$ cat config.mk
export PLATFORM = asap7
export DESIGN_NAME = mem_arbiter
export DESIGN_NICKNAME = d
export VERILOG_FILES = /design/src/rtl/mem_arbiter.sv
export SDC_FILE = /design/constraint.sdc
export NUM_CORES = 1
export LEC_CHECK = 0
export ABC_AREA = 1
export ABC_CLOCK_PERIOD_IN_PS = 360
export BUFFER_PORTS_ARGS = -buffer_cell BUFx2_ASAP7_75t_R
export CAP_MARGIN = 10
export CORE_MARGIN = 1
export CORE_UTILIZATION = 56
export CORNER = BC
export DETAILED_ROUTE_END_ITERATION = 6
export GPL_ROUTABILITY_DRIVEN = 0
export PLACE_DENSITY = 0.95
export SYNTH_ARGS = -nofsm -noshare
export SYNTH_HDL_FRONTEND = slang
export SYNTH_SLANG_ARGS = --single-unit
export TNS_END_PERCENT = 10
$ cat constraint.sdc
# times in ps, capacitances in fF
create_clock -name clk -period 360 [get_ports clk]
set_input_delay 72 -clock clk [delete_from_list [all_inputs] [get_ports clk]]
set_output_delay 72 -clock clk [all_outputs]
set_load 10 [all_outputs]
$ cat src/rtl/mem_arbiter.sv
// mem_arbiter: shares one single-port memory between a fetch and a data requester.
// Optional starvation guard enabled by defining MEM_ARB_STARVE_GUARD_EN.
`default_nettype none

module mem_arbiter #(
  parameter int ADDR_W     = 32,
  parameter int DATA_W     = 32,
  parameter int WAIT_CYC   = 2,
  parameter int STARVE_MAX = 4
) (
  input  logic              clk,
  input  logic              rst_n,
  input  logic              if_req,
  input  logic [ADDR_W-1:0] if_addr,
  output logic [DATA_W-1:0] if_rdata,
  output logic              if_ack,
  input  logic              d_req,
  input  logic              d_we,
  input  logic [ADDR_W-1:0] d_addr,
  input  logic [DATA_W-1:0] d_wdata,
  output logic [DATA_W-1:0] d_rdata,
  output logic              d_ack,
  output logic [ADDR_W-1:0] mem_addr,
  output logic [DATA_W-1:0] mem_wdata,
  output logic              mem_re,
  output logic              mem_we,
  input  logic [DATA_W-1:0] mem_rdata,
  output logic              stall
);

  typedef enum logic [1:0] {
    IDLE   = 2'd0,
    IF_ACC = 2'd1,
    D_ACC  = 2'd2
  } state_t;

  localparam logic [3:0] CNT_LOAD = 4'(WAIT_CYC - 1);

  if (WAIT_CYC < 1 || WAIT_CYC > 15 || STARVE_MAX < 1) begin : g_bad_param
    $error("mem_arbiter: WAIT_CYC must be 1..15 and STARVE_MAX at least 1");
  end

  state_t            state_q, state_d;
  logic [3:0]        cnt_q, cnt_d;
  logic [ADDR_W-1:0] addr_q, addr_d;
  logic              we_q, we_d;
  logic [DATA_W-1:0] wdata_q, wdata_d;
  logic [DATA_W-1:0] if_rdata_q, if_rdata_d;
  logic [DATA_W-1:0] d_rdata_q, d_rdata_d;

  logic xfer_done;
  logic cand_f, cand_d, force_f;
  logic grant_f, grant_d;

  assign xfer_done = (state_q != IDLE) && (cnt_q == 4'd0);
  assign if_ack    = xfer_done && (state_q == IF_ACC);
  assign d_ack     = xfer_done && (state_q == D_ACC);

  // The requester being acked still holds its req this cycle, so it is masked out.
  assign cand_f = if_req && !if_ack;
  assign cand_d = d_req && !d_ack;

`ifdef MEM_ARB_STARVE_GUARD_EN
  localparam int SW = $clog2(STARVE_MAX + 1);
  localparam logic [SW-1:0] STARVE_LIM = SW'(STARVE_MAX);

  logic [SW-1:0] starve_q, starve_d;

  assign force_f = cand_f && (starve_q >= STARVE_LIM);

  always_comb begin
    starve_d = starve_q;
    if (!if_req || grant_f) begin
      starve_d = '0;
    end else if (grant_d && (starve_q < STARVE_LIM)) begin
      starve_d = starve_q + 1'b1;
    end
  end

  always_ff @(posedge clk or negedge rst_n) begin
    if (!rst_n) begin
      starve_q <= '0;
    end else begin
      starve_q <= starve_d;
    end
  end
`else
  assign force_f = 1'b0;
`endif

  always_comb begin
    state_d    = state_q;
    cnt_d      = cnt_q;
    addr_d     = addr_q;
    we_d       = we_q;
    wdata_d    = wdata_q;
    if_rdata_d = if_rdata_q;
    d_rdata_d  = d_rdata_q;
    grant_f    = 1'b0;
    grant_d    = 1'b0;

    if (state_q == IDLE || xfer_done) begin
      if (force_f) begin
        grant_f = 1'b1;
      end else if (cand_d) begin
        grant_d = 1'b1;
      end else if (cand_f) begin
        grant_f = 1'b1;
      end
    end else begin
      cnt_d = cnt_q - 4'd1;
    end

    if (if_ack) begin
      if_rdata_d = mem_rdata;
    end
    if (d_ack && !we_q) begin
      d_rdata_d = mem_rdata;
    end

    if (grant_d) begin
      state_d = D_ACC;
      cnt_d   = CNT_LOAD;
      addr_d  = d_addr;
      we_d    = d_we;
      wdata_d = d_wdata;
    end else if (grant_f) begin
      state_d = IF_ACC;
      cnt_d   = CNT_LOAD;
      addr_d  = if_addr;
      we_d    = 1'b0;
    end else if (state_q == IDLE || xfer_done) begin
      state_d = IDLE;
    end
  end

  always_ff @(posedge clk or negedge rst_n) begin
    if (!rst_n) begin
      state_q    <= IDLE;
      cnt_q      <= 4'd0;
      addr_q     <= '0;
      we_q       <= 1'b0;
      wdata_q    <= '0;
      if_rdata_q <= '0;
      d_rdata_q  <= '0;
    end else begin
      state_q    <= state_d;
      cnt_q      <= cnt_d;
      addr_q     <= addr_d;
      we_q       <= we_d;
      wdata_q    <= wdata_d;
      if_rdata_q <= if_rdata_d;
      d_rdata_q  <= d_rdata_d;
    end
  end

  // Address and write data are the latched grant values, so they hold through IDLE.
  assign mem_addr  = addr_q;
  assign mem_wdata = wdata_q;
  assign mem_re    = (state_q == IF_ACC) || ((state_q == D_ACC) && !we_q);
  assign mem_we    = (state_q == D_ACC) && we_q;
  assign if_rdata  = if_rdata_q;
  assign d_rdata   = d_rdata_q;
  assign stall     = (if_req && !if_ack) || (d_req && !d_ack);

endmodule

`default_nettype wire

Word-level counts from Yosys, hierarchy flattened
Index checks and enable logic that the tools add are counted.

Bits in registers: 135. Input bits: 133. Output and inout bits: 133. Word-level logic and storage cells: 45.

Add/subtract/negate cells: 1. Eq/ne operators: 3. Muxes and demuxes: 15. Reductions and logical operators: 19.

Operators by type and width (count): 32-bit two-way mux (2); 4-bit two-way mux (3); 1-bit logical AND (8); 1-bit two-way mux (7); 2-bit two-way mux (3); 4-bit zero test (1); 2-bit nonzero test (2); 4-bit by 1-bit subtractor with 4-bit output (second input constant) (1); 1-bit zero test (3); 1-bit logical OR (3); 3-bit != test (second input constant) (1); 3-bit nonzero test (1); 2-bit by 1-bit equality test with 1-bit output (second input constant) (1); 2-bit equality test (second input constant) (1); 2-bit zero test (1).

Depth between registers and ports, before layout
Gate-level depths: netlist of run 1.

Word-level depth: 10. Depth in mapped cells: 9. Mapped depth without buffers: 8.

Least setup slack after synthesis of run 1
Ideal clock, no wire load.

Kind: reg-to-output. Start point: register cnt_q[1]. End point: output port if_ack. Arrival: 181.1 ps. Required time: 288.0 ps. Slack: 106.9 ps. Stages on the path, launching flop included: 7. Buffers on the path: 2. Cells stage by stage: DFFASRHQNx1 NAND2x1 NOR2x1 NAND2x1 BUFx2 BUFx2 INVx1.

Word-level cells in the longest chain between the ends: 3.

Ends and longest elaborated chain: start, declared (RTL line 44) `logic [3:0] cnt_q, cnt_d;`; start signal, assigned (RTL line 148) `cnt_q <= cnt_d;`; 4-bit zero test (RTL line 55) `assign xfer_done = (state_q != IDLE) && (cnt_q == 4'd0);`; 1-bit logical AND (RTL line 55); 1-bit logical AND (RTL line 56) `assign if_ack = xfer_done && (state_q == IF_ACC);`; end, declared (RTL line 16) `output logic if_ack,`.

No other way between the ends.

Worst setup path in the final report of run 1
Start point: register cnt_q[1]. End point: output port stall.

Word-level cells in the longest chain between the ends: 6. Elaborated cells on any way between the ends: 9. Classes of those cells: 9 x reduce/logical.

Ends and longest elaborated chain: 4-bit zero test (*) (RTL line 55); 1-bit logical AND (*) (RTL line 55); 1-bit logical AND (on tied branches) (RTL line 56, 57); 1-bit zero test (RTL line 164) `assign stall = (if_req && !if_ack) || (d_req && !d_ack);`; 1-bit logical AND (RTL line 164); 1-bit logical OR (*) (RTL line 164); end, declared (RTL line 28) `output logic stall`.

Every way passes the cells marked *; elsewhere a longest branch is shown, timed or not.

==> results of run 1 <==
layout make-up:
cell class                      instances  area, µm²
Inverter                              205       9.01
Timing Repair Buffer                  277       20.8
Fill cell                             823       44.0
Tap cell                               98       2.86
Sequential cell                       135       51.2
Clock buffer                           21       4.14
Multi-Input combinational cell        386       36.3
Tie cell                              135       5.90
Clock inverter                         11       1.46
state kept, by name, summed over array words and instances, names as in the netlist:
name       count
mem_wdata     32
we_q           1
state_q        2
mem_addr      32
cnt_q          4
if_rdata      32
d_rdata       32
Yosys cell counts, drive strengths merged:
| master | number |
|---|---|
| AO21 | 99 |
| XOR2 | 1 |
| AND3 | 1 |
| AOI21 | 6 |
| TIEHI | 1 |
| DFFASRHQN | 135 |
| OAI21 | 66 |
| AND2 | 1 |
| AO32 | 1 |
| OAI22 | 2 |
| NOR2 | 136 |
| NAND2 | 71 |
| BUF | 36 |
| INV | 205 |
| AO22 | 1 |
| OA21 | 1 |
power groups by stage:
stage / combinational [mW] / clock [mW] / sequential, mW
detailed placement: 2.55 / 0 / 1.14
floorplan: 2.07 / 0 / 1.12
finish: 2.57 / 0.595 / 1.12
global placement: 2.52 / 0 / 1.13
CTS: 2.56 / 0.597 / 1.12
global route: 2.65 / 0.616 / 1.14
worst reg2reg max path, stage by stage, from the launching register on:
cell and delay (ps):
DFFASRHQNx1 56, NAND2x1 16, NOR2x1 24, AOI21x1 31, BUFx3 40, AOI21x1 21
BUFx3 45, NAND2x1 34, OAI21x1 10
worst max-delay path by stage:
stage / slack (ps) / startpoint / end / depth (start not counted)
2_1_floorplan: 107 / cnt_q[1]$_DFFE_PN0P_ / if_ack / 6
3_3_place_gp: 87 / cnt_q[1]$_DFFE_PN0P_ / mem_addr[5]$_DFFE_PN0P_ / 7
3_5_place_dp: 79 / cnt_q[1]$_DFFE_PN0P_ / mem_addr[9]$_DFFE_PN0P_ / 7
4_1_cts: 53 / cnt_q[1]$_DFFE_PN0P_ / stall / 6
5_1_grt: 44 / cnt_q[1]$_DFFE_PN0P_ / stall / 6
6_report: 53 / cnt_q[1]$_DFFE_PN0P_ / stall / 6
per-stage QoR:
step	power, mW	setup slack, ps	hold WS, ps
after detailed placement	3.68	78.8	38.6
after floorplan	3.19	107	37.3
after global placement	3.65	87.2	38.5
after global routing	4.40	44.1	19.1
after CTS	4.28	52.8	21.1
final	4.29	52.6	17.6
kinds of logic (layout without fill, tap and decap cells):
| logic type | after synthesis | after routing | synth area share (%) |
|---|---|---|---|
| AO/OA/AOI/OAI | 176 | 176 | 17.8 |
| buffers and inverters | 241 | 514 | 11.9 |
| flip-flops | 135 | 135 | 51.5 |
| AND/OR/NAND/NOR | 209 | 209 | 18.5 |
| XOR/XNOR | 1 | 1 | 0.161 |
| other | 1 | 135 | 0.0440 |
per-layer routing:
layer  track usage, %  up-vias
M6                  0        0
M1                  -     2893
M5               3.93        0
M2               26.6     3836
M7                  0        -
M4               5.58      139
M3               22.3      635
==> impl_metrics.ini, run 1 <==
[run_status]
outcome = complete, no violations

[finish]
final_core_util_pct = 74.9
fin_nets = 1290
final_common_cell = BUFx2
fin_area_um2 = 132
area_growth_pct = 32.6
final_cells = 1268
diodes = 0
layout-drive-gt1-share_pct = 27.2
final_cell_mix = BUFx2 (265), INVx1 (202), NOR2x1 (135), DFFASRHQNx1 (135), TIEHIx1 (135)

[clock_tree]
cts_resized = 0
numCtsBuffers = 17
clock_path_buffers = 2
postCtsSetupRepairBufs = 0
clk_latency_ps = 61
clkSinkCount = 135
hold_buffers = 0
h-tree-depth = 4
clockRootBuffer = BUFx4
tritoncts = built
clk_pin_slew_ps = 13

[setup_path]
r2r_cells = 8
rrSetupSlack_ps = 77
max_stage_delay_ps = 56
worst-path-buf-inv = 2
path_cells = NAND2x1 > NOR2x1 > AOI21x1 > NOR2x1 > INVx1 > BUFx2
critical_path.top_delay_family = flip-flops
endpoint_kind = primary output
worstSetupPathType = flop to primary output
cp_slowest_cell = DFFASRHQNx1
critPathLaunchType = flop
worst-endpoint-arrival_ps = 235
r2r_end = mem_addr[9]$_DFFE_PN0P_
critPathMostFrequentCell = NOR2x1
path_max_fanout = 5
r2r_start = cnt_q[1]$_DFFE_PN0P_
cp.required_ps = 288

[worst_hold_path]
hold_class = input pin to async pin

[drt]
wl_m2_um = 681
drc = 0
routed-wl-m4_um = 393
routed-wl-m3_mm = 1.03
ant_nets = 0
wl_per_cell_um = 1.75
top_layer_used = M5
drt-pass1-iter-count = 3
num_vias = 7503
drt_iter0_drc = 179
wl_mm = 2.22
via_per_inst = 5.92

[grt]
grt_pass1_vias = 7074
grt_usage_pct = 11.8
grt_overflow = 0
grt_max_degree = 66
grt_pass1_wl_mm = 3.50

[timing]
fin_worst_skew_ps = 3.09
hold_viol = 0
slew_violations = 0
setup_violations = 0
tns_ps = 0
period_share_pct = 85.4
worstMarginPinSlew_ps = 178
timing.fmax_ghz = 3.25
rsz0062_at_grt = no
relSlewSlack_pct = 44.4
finalCriticalPeriod_ps = 307

[logic_synthesis]
yosysSeqAreaShare_pct = 51.5
synth_area_um2 = 99.3
ys_top_cells_by_area = DFFASRHQNx1 (52%), NOR2x1 (12%), INVx1 (8.9%), AO21x1 (8.7%), OAI21x1 (7.7%)
synth_top_cell_by_area = DFFASRHQNx1
syn_inst = 763
ys.warnings.count = 1
synth_top_area_share_pct = 51.5
avgSynthCellArea_um2 = 0.130
synth.distinct_cells = 21
synth_seq_cells = 135

[power_and_ir_drop]
p_leak_nw = 56.1
combPwrFrac_pct = 59.9
powerDensity_nw_per_um2 = 32500
vdd_drop_max_v = 0.00861
sequentialPowerShare_pct = 26.2
intPower_mw = 2.06
clkPwrFrac_pct = 13.9
p_switching_mw = 2.23
p_sw_share_pct = 51.9

[die]
die_w_um = 15.3
start_util_pct = 56.5
die_y_um = 15.3
core_area_um2 = 176
num_rows = 49
die_area_um2 = 235
io_pins = 266

[run]
cap_violations = 0

[placement]
numPortBuffers = 265
dp_cells = 1234
place_area_um2 = 126
dp_hpwl_mm = 1.70
(Power assumes the default switching activity.)
==> run 2: changes to the inputs <==
--- a/config.mk
+++ b/config.mk
@@ -12,9 +12,10 @@
 export CORE_MARGIN = 1
 export CORE_UTILIZATION = 56
 export CORNER = BC
+export CTS_BUF_LIST = BUFx16f_ASAP7_75t_R
 export DETAILED_ROUTE_END_ITERATION = 6
 export GPL_ROUTABILITY_DRIVEN = 0
-export PLACE_DENSITY = 0.95
+export PLACE_DENSITY = 0.94
 export SYNTH_ARGS = -nofsm -noshare
 export SYNTH_HDL_FRONTEND = slang
 export SYNTH_SLANG_ARGS = --single-unit
==> impl_metrics.ini, run 2 (synthesis results as in run 1) <==
[finish]
fin_nets = 1288
final_common_cell = BUFx2
area_growth_pct = 33.7
final_core_util_pct = 75.6
final_cell_mix = BUFx2 (264), INVx1 (204), NOR2x1 (135), DFFASRHQNx1 (135), TIEHIx1 (135)
diodes = 0
fillCellCount = 756
layout-drive-gt1-share_pct = 26.9
ff_latch_area_um2 = 51.2
multi_input_area_um2 = 36.3

[drt]
wl_mm = 2.24
drt_iter0_drc = 217
via_per_inst = 5.99
wl_per_cell_um = 1.77
drc = 0
num_vias = 7589
ant_nets = 0
drt-pass1-iter-count = 4

[clock_tree]
clk_latency_ps = 44
tritoncts = built
h-tree-depth = 4
clockRootBuffer = BUFx16f
hold_buffers = 0
cts_resized = 0
postCtsSetupRepairBufs = 0
numCtsBuffers = 17
clock_path_buffers = 2
clk_pin_slew_ps = 10
clkSinkCount = 135

[worst_hold_path]
hold_class = input pin to flop
holdCritStartpoint = d_wdata[19]

[die]
die_area_um2 = 235
die_y_um = 15.3
start_util_pct = 56.5
die_w_um = 15.3
io_pins = 266
num_rows = 49
core_area_um2 = 176

[grt]
grt_pass1_wl_mm = 3.52
grt_max_degree = 70
grt_usage_pct = 11.8
grt_overflow = 0
grt_pass1_vias = 7253

[timing]
hold_viol = 0
timing.hold.ws_ps = 35.3
rsz0062_at_grt = no
timing.fmax_ghz = 3.46
period_share_pct = 80.3
slew_violations = 0
setup_violations = 0
worstMarginPinSlew_ps = 233
finalCriticalPeriod_ps = 289
fin_worst_skew_ps = 3.28
tns_ps = 0
relSlewSlack_pct = 27.3

[placement]
dp_hpwl_mm = 1.67
numPortBuffers = 265

[power_and_ir_drop]
p_total_mw = 4.43
vdd_drop_max_v = 0.00903
p_leak_nw = 57.6
powerDensity_nw_per_um2 = 33400

[run_status]
outcome = complete, no violations

[setup_path]
r2r_start = cnt_q[1]$_DFFE_PN0P_
crit_start = cnt_q[1]$_DFFE_PN0P_
worst-endpoint-arrival_ps = 217
worstSetupPathType = flop to primary output
critPathLaunchType = flop
endpoint_kind = primary output
cp.required_ps = 288
path_max_fanout = 5

[run]
cap_violations = 0
==> run 2: cell types whose count changed in the layout (fill, tap and decap cells not counted), moves of 3 or more <==
cell / change
BUFx10: -16
BUFx12: -3
BUFx16f: +18
INVx5: +3
==> run 2: stage by stage <==
stage,cell area [µm²],worst slack (ps),instances
after floorplan,105,107,897
after global placement,126,79.4,1233
after detailed placement,126,75.0,1233
after CTS,132,66.4,1265
after global routing,133,60.1,1266
final,133,70.8,1266
==> run 2: path summary, 6_finish.rpt <==
kind | slack (ps) | cells past startpoint | end
min in group asynchronous | 37 | 1 | d_rdata[17]$_DFFE_PN0P_
min reg2reg | 39 | 1 | cnt_q[3]$_DFFE_PN0P_
min | 35 | 2 | mem_wdata[19]$_DFFE_PN0P_
max reg2reg | 83 | 7 | mem_addr[6]$_DFFE_PN0P_
max | 71 | 6 | stall
max in group asynchronous | 195 | 2 | mem_addr[30]$_DFFE_PN0P_
==> run 2: worst max-delay path: stages, from the launching register on <==
cell	delay (ps)
DFFASRHQNx1	55
NAND2x1	15
NOR2x1	23
AOI21x1	22
NOR2x1	18
INVx1	10
BUFx2	27
==> run 2: final cells by class <==
| type | instances | share of cell area (%) |
|---|---|---|
| multi-input cells | 386 | 27.3 |
| well taps | 98 | 2.15 |
| flip-flops and latches | 135 | 38.5 |
| tie cells | 135 | 4.45 |
| inverters | 205 | 6.79 |
| clock buffers | 17 | 4.11 |
| repair buffers | 275 | 15.5 |
| clock inverters | 15 | 1.10 |
==> run 2: report_power, final <==
| part | leakage (nW) | switching, mW | internal, mW | total, mW |
|---|---|---|---|---|
| clock network | 6.45 | 0.284 | 0.454 | 0.738 |
| registers | 15.7 | 0.132 | 0.996 | 1.13 |
| logic | 35.5 | 1.84 | 0.723 | 2.56 |
==> run 2: routing by layer <==
layer	up-vias	part of all wire (%)	GRT usage [%]	wire, µm
M6	0	0	0	0
M7	-	0	0	0
M1	2889	-	-	-
M2	3817	29	25.8	640
M5	6	5.2	4.16	116
M4	158	20	6.43	442
M3	719	46	22.5	1040
==> run 3: changes to the inputs <==
==> config.mk (replaced) <==
export PLATFORM = asap7
export DESIGN_NAME = mem_arbiter
export DESIGN_NICKNAME = d
export VERILOG_FILES = /design/src/rtl/mem_arbiter.sv
export SDC_FILE = /design/constraint.sdc
export NUM_CORES = 1
export LEC_CHECK = 0
export ABC_AREA = 0
export ABC_CLOCK_PERIOD_IN_PS = 269
export BUFFER_PORTS_ARGS = -buffer_cell BUFx2_ASAP7_75t_R
export CAP_MARGIN = 10
export CORE_MARGIN = 1
export CORE_UTILIZATION = 52
export CORNER = BC
export CTS_BUF_LIST = BUFx16f_ASAP7_75t_R
export DETAILED_ROUTE_END_ITERATION = 6
export GPL_ROUTABILITY_DRIVEN = 0
export PLACE_DENSITY = 0.88
export SYNTH_ARGS = -nofsm -noshare
export SYNTH_HDL_FRONTEND = slang
export SYNTH_SLANG_ARGS = --single-unit
export TNS_END_PERCENT = 10
==> constraint.sdc (replaced) <==
# times in ps, capacitances in fF
create_clock -name clk -period 269 [get_ports clk]
set_input_delay 53.8 -clock clk [delete_from_list [all_inputs] [get_ports clk]]
set_output_delay 53.8 -clock clk [all_outputs]
set_load 10 [all_outputs]
==> impl_metrics.ini, run 3 <==
[logic_synthesis]
synth_top_area_share_pct = 50.6
synth.distinct_cells = 29
postSynth.asyncResetShare_pct = 100
synth_top_cell_by_area = DFFASRHQNx1
ys_top_cells_by_area = DFFASRHQNx1 (51%), AO211x2 (7.4%), OA21x2 (6.8%), AO21x1 (6.1%), NOR2x1 (6.0%)
synth_seq_cells = 135
synth_area_um2 = 101
ys.warnings.count = 1
avgSynthCellArea_um2 = 0.148
synth_ff_type = DFFASRHQNx1
yosysSeqAreaShare_pct = 50.6
synth_top_cells_by_count = DFFASRHQNx1 (135), INVx1 (135), AO21x1 (70), NOR2x1 (69), OA21x2 (67)
syn_inst = 684

[power_and_ir_drop]
p_switching_mw = 2.95
clkPwrFrac_pct = 16.2
powerDensity_nw_per_um2 = 45600
sequentialPowerShare_pct = 25.2
p_total_mw = 6.15
p_leak_nw = 62.3
p_sw_share_pct = 47.9
vdd_drop_max_v = 0.0127
combPwrFrac_pct = 58.6
intPower_mw = 3.20

[setup_path]
path_max_fanout = 19
crit_start = cnt_q[3]$_DFFE_PN0P_
path_cells = AND4x2 > BUFx6f > AND3x1 > BUFx2
endpoint_kind = primary output
worst-endpoint-arrival_ps = 207
cp_slowest_cell = DFFASRHQNx1
critPathLaunchType = flop
max_stage_delay_ps = 47
worstSetupPathType = flop to primary output
cp.required_ps = 215
r2r_start = cnt_q[1]$_DFFE_PN0P_

[timing]
timing.hold.ws_ps = 17.9
setup_slack_ps = 8.40
slew_violations = 0
setup_violations = 0
period_share_pct = 96.9
rsz0062_at_grt = no
worstMarginPinSlew_ps = 147
fin_worst_skew_ps = 5.47
timing.fmax_ghz = 3.84
relSlewSlack_pct = 54.2
finalCriticalPeriod_ps = 261
hold_viol = 0
tns_ps = 0

[grt]
grt_pass1_vias = 7199
grt_max_degree = 65
grt_usage_pct = 11.0
grt_overflow = 0
grt_pass1_wl_mm = 3.53

[drt]
drt_iter0_drc = 224
wl_m2_um = 712
routed-wl-m4_um = 281
num_vias = 7530
wl_mm = 2.30
routed-wl-m3_mm = 1.11
ant_nets = 0
drc = 0
wl_per_cell_um = 1.92
via_per_inst = 6.30
drt-pass1-iter-count = 2

[placement]
pre_cts_slack_ps = 36.8
dp_hpwl_mm = 1.73
numPortBuffers = 265

[clock_tree]
clk_pin_slew_ps = 9
tritoncts = built
h-tree-depth = 4
clk_latency_ps = 47
clock_path_buffers = 2
clkSinkCount = 135
numCtsBuffers = 17
clockRootBuffer = BUFx16f

[die]
io_pins = 266
start_util_pct = 52.9
die_y_um = 15.9
die_area_um2 = 254
num_rows = 51
die_w_um = 15.9
core_area_um2 = 191

[finish]
fin_nets = 1214
diodes = 0
final_common_cell = BUFx2
fillCellCount = 945
layout-drive-gt1-share_pct = 42.4
final_cell_mix = BUFx2 (263), INVx1 (136), DFFASRHQNx1 (135), TIEHIx1 (135), AO21x1 (70)
area_growth_pct = 33.2

[run_status]
outcome = complete, no violations

[worst_hold_path]
hold_class = input pin to async pin

[run]
cap_violations = 0
run 3: worst paths after layout:
check,depth (start not counted),slack (ps),endpoint
hold reg to reg,1,40,cnt_q[3]$_DFFE_PN0P_
setup reg to reg,6,35,d_rdata[28]$_DFFE_PN0P_
hold / removal,1,18,mem_addr[31]$_DFFE_PN0P_
min in group clk,2,19,mem_wdata[11]$_DFFE_PN0P_
setup / recovery,4,8,d_ack
max in group asynchronous,2,158,d_rdata[26]$_DFFE_PN0P_
run 3: cells by family after synthesis:
family / count (synthesis) / share of synthesized area, %
buf+inv: 185 / 10.2
flops: 135 / 50.6
simple gates: 155 / 13.8
compound gates: 208 / 25.3
other cells: 1 / 0.0432
run 3: metrics by stage:
| step | area [µm²] | cells | util [%] |
|---|---|---|---|
| after floorplan | 107 | 818 | - |
| after global placement | 127 | 1158 | 66.6 |
| after detailed placement | 127 | 1158 | 66.6 |
| after CTS | 134 | 1192 | 70.3 |
| after global routing | 135 | 1196 | 70.5 |
| final | 135 | 1196 | 70.5 |
run 3: worst max-delay path: cells and delay by family (launching register included):
kind / cells / cell delay [ps]
buffers and inverters: 2 / 50
AND/OR/NAND/NOR: 2 / 59
flip-flops: 1 / 47
run 3: repair_timing:
item,in CTS,in global routing
resized for setup,4,1
setup buffers,2,4
pin swaps,0,1
setup endpoints to repair,2,1
hold buffers,0,0
cloned,0,0
run 3: cell type report:
class	instances	area [µm²]	area share, %
Clock buffer	17	5.45	4.05
Clock inverter	15	1.49	1.10
Inverter	136	5.96	4.43
Multi-Input combinational cell	363	39.6	29.4
Sequential cell	135	51.2	38.0
Tap cell	102	2.97	2.21
Tie cell	135	5.90	4.38
Timing Repair Buffer	293	22.1	16.4
run 3: layer usage:
layer,GRT usage [%],vias to the layer above,part of all wire [%]
M5,4.93,0,8.7
M7,0,-,0
M1,-,2836,-
M6,0,0,0
M2,22.0,3973,31
M4,4.84,191,12
M3,22.2,530,48
run 3: power by group through the flow:
stage	Sequential (mW)	Clock [mW]	Combinational [mW]
2_1_floorplan	1.54	0	2.99
3_3_place_gp	1.57	0	3.52
3_5_place_dp	1.58	0	3.56
5_1_grt	1.57	1.02	3.71
6_report	1.55	0.993	3.61
4_1_cts	1.56	1.00	3.58
